## src/rtl/vect_pkg.sv

```systemverilog
// -----------------------------------------------------------------------------
// vect_pkg
// Shared definitions for the vect_unit compute element and its issue
// controller.
//   VECT_DATA_W / VECT_CTRL_W / VECT_TAG_W : default widths
//   ALU_*                                  : aluCTRL operation codes
// Ports: none (package).
// -----------------------------------------------------------------------------
package vect_pkg;

    localparam int VECT_DATA_W = 32;
    localparam int VECT_CTRL_W = 4;
    localparam int VECT_TAG_W  = 4;

    // aluCTRL codes understood by vect_unit; any other code yields zero.
    localparam int ALU_ADD = 0;
    localparam int ALU_SUB = 1;
    localparam int ALU_AND = 2;
    localparam int ALU_OR  = 3;
    localparam int ALU_XOR = 4;
    localparam int ALU_SLT = 5;
    localparam int ALU_SLL = 6;
    localparam int ALU_SRA = 7;

endpackage

```

## src/rtl/vect_rsp_fifo.sv

```systemverilog
// -----------------------------------------------------------------------------
// vect_rsp_fifo
// Synchronous result FIFO with a registered head. The head register is the
// only thing driving rdata, so readers see no combinational path from the
// write side, and rdata keeps its last value while the FIFO is empty.
// Ports:
//   clk, rst_n  in        clock, asynchronous active-low reset
//   flush       in   1    clear pointers and count (head data retained)
//   push        in   1    write wdata
//   wdata       in   W    entry to write
//   pop         in   1    consume head (ignored when empty)
//   rvalid      out  1    FIFO non-empty
//   rdata       out  W    head entry
//   count       out  CW   number of stored entries
// -----------------------------------------------------------------------------
module vect_rsp_fifo #(
    parameter int WIDTH = 38,
    parameter int DEPTH = 2,
    parameter int CW    = $clog2(DEPTH) + 1
) (
    input  logic             clk,
    input  logic             rst_n,
    input  logic             flush,
    input  logic             push,
    input  logic [WIDTH-1:0] wdata,
    input  logic             pop,
    output logic             rvalid,
    output logic [WIDTH-1:0] rdata,
    output logic [CW-1:0]    count
);

    localparam int            PW   = $clog2(DEPTH);
    localparam logic [CW-1:0] FULL = CW'(DEPTH);
    localparam logic [CW-1:0] ONE  = CW'(1);

    logic [WIDTH-1:0] mem [DEPTH];
    logic [PW-1:0]    wr_ptr;
    logic [PW-1:0]    rd_ptr;
    logic [PW-1:0]    rd_ptr_nxt;
    logic [WIDTH-1:0] head;
    logic             do_push;
    logic             do_pop;

    assign do_pop     = pop && (count != '0) && !flush;
    // A push into a full FIFO is accepted only when the head leaves the same cycle.
    assign do_push    = push && !flush && ((count != FULL) || do_pop);
    assign rd_ptr_nxt = rd_ptr + 1'b1;

    always_ff @(posedge clk) begin
        if (do_push) begin
            mem[wr_ptr] <= wdata;
        end
    end

    always_ff @(posedge clk or negedge rst_n) begin
        if (!rst_n) begin
            wr_ptr <= '0;
            rd_ptr <= '0;
            count  <= '0;
            head   <= '0;
        end else if (flush) begin
            wr_ptr <= '0;
            rd_ptr <= '0;
            count  <= '0;
        end else begin
            if (do_push) begin
                wr_ptr <= wr_ptr + 1'b1;
            end
            if (do_pop) begin
                rd_ptr <= rd_ptr_nxt;
            end
            if (do_push && !do_pop) begin
                count <= count + 1'b1;
            end else if (do_pop && !do_push) begin
                count <= count - 1'b1;
            end
            // Next head: the following stored entry, or the incoming one when
            // the FIFO is (or becomes) otherwise empty.
            if (do_pop) begin
                if (count > ONE) begin
                    head <= mem[rd_ptr_nxt];
                end else if (do_push) begin
                    head <= wdata;
                end
            end else if ((count == '0) && do_push) begin
                head <= wdata;
            end
        end
    end

    assign rvalid = (count != '0);
    assign rdata  = head;

endmodule

```

## src/rtl/vect_unit.sv

```systemverilog
// -----------------------------------------------------------------------------
// vect_unit
// Purely combinational ALU used as the compute element behind vect_issue_ctrl.
// Ports:
//   a, b      in   DATA_W  operands
//   alu_ctrl  in   CTRL_W  operation code (vect_pkg::ALU_*)
//   result    out  DATA_W  operation result
//   flags     out  2       {carry/borrow, zero}
// -----------------------------------------------------------------------------
module vect_unit
    import vect_pkg::*;
#(
    parameter int DATA_W = VECT_DATA_W,
    parameter int CTRL_W = VECT_CTRL_W
) (
    input  logic [DATA_W-1:0] a,
    input  logic [DATA_W-1:0] b,
    input  logic [CTRL_W-1:0] alu_ctrl,
    output logic [DATA_W-1:0] result,
    output logic [1:0]        flags
);

    localparam int SH_W = $clog2(DATA_W);

    logic signed [DATA_W-1:0] a_s;
    logic signed [DATA_W-1:0] b_s;
    logic        [DATA_W:0]   wide;
    logic                     carry;

    assign a_s = a;
    assign b_s = b;

    always_comb begin
        result = '0;
        wide   = '0;
        carry  = 1'b0;
        case (alu_ctrl)
            CTRL_W'(ALU_ADD): begin
                wide   = {1'b0, a} + {1'b0, b};
                result = wide[DATA_W-1:0];
                carry  = wide[DATA_W];
            end
            CTRL_W'(ALU_SUB): begin
                // Top bit of the widened difference is the unsigned borrow.
                wide   = {1'b0, a} - {1'b0, b};
                result = wide[DATA_W-1:0];
                carry  = wide[DATA_W];
            end
            CTRL_W'(ALU_AND): result = a & b;
            CTRL_W'(ALU_OR):  result = a | b;
            CTRL_W'(ALU_XOR): result = a ^ b;
            CTRL_W'(ALU_SLT): result = {{(DATA_W-1){1'b0}}, (a_s < b_s)};
            CTRL_W'(ALU_SLL): result = a << b[SH_W-1:0];
            CTRL_W'(ALU_SRA): result = a_s >>> b[SH_W-1:0];
            default:          result = '0;
        endcase
    end

    assign flags = {carry, (result == '0)};

endmodule

```

## src/rtl/vect_issue_ctrl.sv

```systemverilog
// -----------------------------------------------------------------------------
// vect_issue_ctrl
// Request/response front-end for vect_unit. A request is captured into a
// one-deep stage register, vect_unit evaluates from that register, and the
// result is written into a small result FIFO whose head is returned with the
// request tag. Requests are admitted on a credit basis so the FIFO can never
// overflow.
// Ports:
//   clk, rst_n            in   clock, asynchronous active-low reset
//   flush                 in   synchronous clear of stage, FIFO and counter
//   req_valid/req_ready   in/out request handshake
//   req_a, req_b          in   operands
//   req_ctrl              in   aluCTRL code
//   req_tag               in   opaque tag
//   rsp_valid/rsp_ready   out/in response handshake
//   rsp_data, rsp_flags   out  vect_unit result and flags of head entry
//   rsp_tag               out  tag of head entry
//   busy                  out  stage occupied or FIFO non-empty
//   issued_cnt            out  accepted requests since reset/flush (wraps)
// -----------------------------------------------------------------------------
module vect_issue_ctrl
    import vect_pkg::*;
#(
    parameter int DATA_W     = VECT_DATA_W,
    parameter int CTRL_W     = VECT_CTRL_W,
    parameter int TAG_W      = VECT_TAG_W,
    parameter int FIFO_DEPTH = 2,
    parameter int CNT_W      = 16
) (
    input  logic              clk,
    input  logic              rst_n,
    input  logic              flush,
    input  logic              req_valid,
    output logic              req_ready,
    input  logic [DATA_W-1:0] req_a,
    input  logic [DATA_W-1:0] req_b,
    input  logic [CTRL_W-1:0] req_ctrl,
    input  logic [TAG_W-1:0]  req_tag,
    output logic              rsp_valid,
    input  logic              rsp_ready,
    output logic [DATA_W-1:0] rsp_data,
    output logic [1:0]        rsp_flags,
    output logic [TAG_W-1:0]  rsp_tag,
    output logic              busy,
    output logic [CNT_W-1:0]  issued_cnt
);

    localparam int           ENT_W   = DATA_W + 2 + TAG_W;
    localparam int           CW      = $clog2(FIFO_DEPTH) + 1;
    localparam logic [CW:0]  DEPTH_V = (CW + 1)'(FIFO_DEPTH);

    logic              ready_en;
    logic              vld_p1;
    logic [DATA_W-1:0] a_p1;
    logic [DATA_W-1:0] b_p1;
    logic [CTRL_W-1:0] ctrl_p1;
    logic [TAG_W-1:0]  tag_p1;
    logic [DATA_W-1:0] alu_result;
    logic [1:0]        alu_flags;
    logic [CW-1:0]     fifo_count;
    logic [ENT_W-1:0]  fifo_rdata;
    logic [CW:0]       occupancy;
    logic              pop;
    logic              accept;

    assign pop    = rsp_valid && rsp_ready;
    // Ops in flight after this edge if nothing new were accepted.
    assign occupancy = ({{CW{1'b0}}, vld_p1} + {1'b0, fifo_count}) - {{CW{1'b0}}, pop};
    // ready_en keeps req_ready low while in reset and releases it on the
    // first clock edge afterwards.
    assign req_ready = ready_en && !flush && (occupancy < DEPTH_V);
    assign accept    = req_valid && req_ready;

    // ---- stage p0 -> p1: request capture ----
    always_ff @(posedge clk or negedge rst_n) begin
        if (!rst_n) begin
            ready_en   <= 1'b0;
            vld_p1     <= 1'b0;
            issued_cnt <= '0;
        end else begin
            ready_en <= 1'b1;
            if (flush) begin
                vld_p1     <= 1'b0;
                issued_cnt <= '0;
            end else begin
                // The stage always drains into the FIFO, so it holds only the
                // op accepted on this edge.
                vld_p1 <= accept;
                if (accept) begin
                    issued_cnt <= issued_cnt + 1'b1;
                end
            end
        end
    end

    always_ff @(posedge clk) begin
        if (accept) begin
            a_p1    <= req_a;
            b_p1    <= req_b;
            ctrl_p1 <= req_ctrl;
            tag_p1  <= req_tag;
        end
    end

    vect_unit #(
        .DATA_W (DATA_W),
        .CTRL_W (CTRL_W)
    ) u_unit (
        .a        (a_p1),
        .b        (b_p1),
        .alu_ctrl (ctrl_p1),
        .result   (alu_result),
        .flags    (alu_flags)
    );

    // ---- stage p1 -> p2: result FIFO ----
    vect_rsp_fifo #(
        .WIDTH (ENT_W),
        .DEPTH (FIFO_DEPTH),
        .CW    (CW)
    ) u_fifo (
        .clk    (clk),
        .rst_n  (rst_n),
        .flush  (flush),
        .push   (vld_p1),
        .wdata  ({alu_result, alu_flags, tag_p1}),
        .pop    (pop),
        .rvalid (rsp_valid),
        .rdata  (fifo_rdata),
        .count  (fifo_count)
    );

    assign rsp_data  = fifo_rdata[ENT_W-1 -: DATA_W];
    assign rsp_flags = fifo_rdata[TAG_W +: 2];
    assign rsp_tag   = fifo_rdata[TAG_W-1:0];
    assign busy      = vld_p1 || (fifo_count != '0);

endmodule

```

## config.mk

```make
export PLATFORM = asap7
export DESIGN_NAME = vect_issue_ctrl
export DESIGN_NICKNAME = d
export VERILOG_FILES = /design/src/rtl/vect_pkg.sv /design/src/rtl/vect_rsp_fifo.sv /design/src/rtl/vect_unit.sv /design/src/rtl/vect_issue_ctrl.sv
export SDC_FILE = /design/constraint.sdc
export NUM_CORES = 1
export LEC_CHECK = 0
export BUFFER_PORTS_ARGS = -buffer_cell BUFx2_ASAP7_75t_R
export CAP_MARGIN = 20
export CELL_PAD_IN_SITES_DETAIL_PLACEMENT = 1
export CELL_PAD_IN_SITES_GLOBAL_PLACEMENT = 2
export CORE_MARGIN = 0.5
export CORE_UTILIZATION = 35
export CORNER = TC
export DETAILED_ROUTE_END_ITERATION = 7
export GPL_TIMING_DRIVEN = 0
export PLACE_DENSITY_LB_ADDON = 0.1
export SYNTH_ARGS = -nofsm -noshare
export SYNTH_HDL_FRONTEND = slang
export SYNTH_SLANG_ARGS = --single-unit
```

## constraint.sdc

```tcl
# times in ps, capacitances in fF
create_clock -name clk -period 1010 [get_ports clk]
set_input_delay 202 -clock clk [delete_from_list [all_inputs] [get_ports clk]]
set_output_delay 202 -clock clk [all_outputs]
set_load 2 [all_outputs]
```

==> impl_results.md <==
- Worst path bufs/invs: 2
- Slew Viols, Final: 0
- Tmin final: 819 ps
- Critical path arrival: 895 ps
- Routability cong.: 0.705
- Post-CTS Hold Buffers: 0
- Clock power share: 13.9%
- FF-to-FF path depth: 20
- Most frequent cell after synthesis: AO21x1
- Worst Hold Launch: u_fifo.mem[0][2]$_DFFE_PP_
- Die Y-Extent: 29.7 um
- Final cell count without fillers: 2,930
- Critical path endpoint category: register
- TritonCTS clock tree: built
- 1st-iter DRT viols: 718
- Delay of the slowest cell on the worst path: 81 ps
- Total power: 1.53 mW
- Inst Count DP: 2,904
- Netlist cell types: 44
- Seq pwr share: 24.4%
- Max FO, Critical Path: 9
- Share of layout cells above drive strength 1: 45.7%
- Drc violations: 0
- 1st-pass router iterations: 4
- First-pass GRT wire length: 16.1 mm
- Post-CTS sizing: 0
- Largest net degree at the start of global routing: 61
- Initial Util: 35.5%
- Max-Cap Viols: 0
- Clk_skew: 9.54 ps
- Die Wd: 29.7 um
- Crit path cell chain: INVx1, AO22x1, AOI22x1, AO221x1, BUFx2, AO21x1, AO211x2, AOI21x1, MAJx2, MAJx2, FAx1, OR5x1, AND3x1, OA211x2, AND4x1, AND5x1, AND5x1, AND4x1, AND3x1, AO21x1
- Final period utilization: 81.1%
- Clk sinks: 208
- Antenna Diode Count: 0
- Core ar.: 810 um^2
- Post-CTS Setup Inserts: 0
- Nets: 2,738
- Sequential cell area fraction in the yosys report: 22.9%
- WHS: 55.1 ps
- Ys Warns: 1
- Vias in the first global route: 23,048
- Comb power frac: 61.7%
- Cell accounting for the most synthesized area: DFFHQNx1
- R2R Path End: u_fifo.mem[0][4]$_DFFE_PP_
- Clk slew on worst S/H paths: 17 ps
- GRT overflow: 0
- Hold path cells: 1
- # port buffers: 131
- CP max stage cell: DFFHQNx1
- Via/cell ratio: 9.10
- Post-Synthesis Cell Area: 287 um^2
- Int Pwr: 866 uW
- Total Wirelength: 11.8 mm
- RR Startpoint: b_p1[0]$_DFFE_PP_
- RSZ-0062 raised after global routing: no
- NetSw: 666 uW
- Hold WC Path Type: register to register
- Critical path's top delay family: compound AO/OA/AOI/OAI gates
- Post-synth top area share: 15.0%
- Placement Rows: 105
- Switching Fraction: 43.4%
- Yosys reg bits: 208
- Die area: 879 um^2
- CTS H-tree depth: 1
- Drt wl/cell: 4.03 um
- WHS Endpoint: u_fifo.mem[0][2]$_DFFE_PP_
- Post-DP HPWL: 9.58 mm
- Worst slew pin tran: 280 ps
- Slew HR: 12.6%
- Status: complete, no violations
- Vias after detailed routing: 26,653
- Hold Vio Cnt, Final: 0
- Top FF cell, synth: DFFHQNx1
- Cell leakage power: 261 nW
- Synth area leaders: DFFHQNx1, OA211x2, DFFASRHQNx1
- Remaining antenna violation count after routing: 0
- Max Clk Rate: 1220 MHz
- R2R setup slack: 191 ps
- Gate Count Post-Synth: 2,450
- Crit path required time: 1085 ps
- CTS Root Cell: BUFx8
- Commonest cells post-synth: AO21x1, BUFx2, OA211x2, OA21x2, INVx1
- Area grow syn2layout: 9.17%
- Avg Synthesized Cell Area: 0.117 um^2
- Total track usage: 15.5%
- I/O pin cnt: 134
- Post-synth ARST share: 28.8%
- Worst skew pair latency: 89 ps
- Crit start category: register
- Setup TNS: 0 ps
- Deepest clock path buffer count: 3
- CP Class: register to register
- PD cells: 4880 nW/um^2
- Num CTS Buffers: 15
- Final Setup Violations: 0
- Maximum vdd ir drop: 1.35 mV
kinds of logic after synthesis:
| family | Yosys count | share of synthesized area, % |
|---|---|---|
| AOI/OAI and AO/OA | 927 | 37.2 |
| and+or+nand+nor | 808 | 25.4 |
| buffers and inverters | 383 | 8.15 |
| DFF | 208 | 22.9 |
| xor gates and xnor gates | 64 | 3.58 |
| adders and majority gates | 59 | 2.77 |
| other | 1 | 0.0152 |
cell type report:
| cell class | count | area [um^2] |
|---|---|---|
| buffer | 222 | 16.4 |
| clock buffer | 21 | 5.25 |
| clock inverter | 5 | 1.25 |
| fill | 5125 | 496 |
| inverter | 161 | 7.04 |
| multi-input combinational | 1858 | 198 |
| sequential | 208 | 65.9 |
| tap | 263 | 7.67 |
| tie | 61 | 2.67 |
| timing repair buffer | 131 | 9.55 |
state kept, by name, indices dropped and copies added (netlist names):
signal	count
u_fifo.mem	76
u_fifo.rdata	38
a_p1	32
b_p1	32
issued_cnt	16
ctrl_p1	4
tag_p1	4
u_fifo.count	2
ready_en	1
u_fifo.rd_ptr	1
u_fifo.wr_ptr	1
vld_p1	1
worst max path at each step:
stage                                 start                          to  slack, ps  cells past startpoint
after floorplan           a_p1[1]$_DFFE_PP_  u_fifo.mem[0][4]$_DFFE_PP_        326                     21
after global placement    b_p1[0]$_DFFE_PP_  u_fifo.mem[0][4]$_DFFE_PP_        201                     20
after detailed placement  b_p1[0]$_DFFE_PP_  u_fifo.mem[0][4]$_DFFE_PP_        209                     20
after CTS                 b_p1[0]$_DFFE_PP_  u_fifo.mem[0][4]$_DFFE_PP_        210                     20
after global routing      b_p1[0]$_DFFE_PP_  u_fifo.mem[0][4]$_DFFE_PP_        185                     20
final                     b_p1[0]$_DFFE_PP_  u_fifo.mem[0][4]$_DFFE_PP_        191                     20
worst reg2reg max path: cells and delay by family, from the launching register on:
family,cells,stage delay (ps)
AO/OA/AOI/OAI,8,284
adder cells (fa/ha/maj),3,95
buffers and inverters,2,87
flip-flops,1,81
AND/OR/NAND/NOR,7,260
per-layer routing:
layer	routed length (um)	up-vias	track usage (%)
M7	6	-	0
M6	1	2	0
M5	498	6	4.25
M4	1140	271	4.12
M3	5730	1804	32.0
M2	4430	15359	34.6
M1	-	9211	-
cell usage in the layout, fill, tap and decap left out, types with 76 or more instances in the layout:
master,n
AND2x2,149
OA21x2,185
OR3x1,121
AOI21x1,80
BUFx2,348
AO21x1,248
DFFHQNx1,148
AND3x1,97
OR2x2,121
INVx1,161
NAND2x1,138
OA211x2,202
NOR2x1,76
through the flow:
| stage | setup WS, ps | area, um^2 | util, % |
|---|---|---|---|
| finish | 191 | 314 | 38.7 |
| global route | 185 | 314 | 38.7 |
| CTS | 210 | 314 | 38.7 |
| detailed placement | 209 | 307 | 37.9 |
| global placement | 201 | 307 | 37.9 |
| floorplan | 326 | 290 | - |
power groups by stage:
stage               clock [mW]  combinational (mW)  sequential [mW]
global route             0.222               0.970            0.378
CTS                      0.216               0.931            0.375
finish                   0.212               0.945            0.374
floorplan                    0               0.743            0.372
global placement             0               0.925            0.381
detailed placement           0               0.929            0.382
No activity file was read; power rests on OpenSTA's default activity.
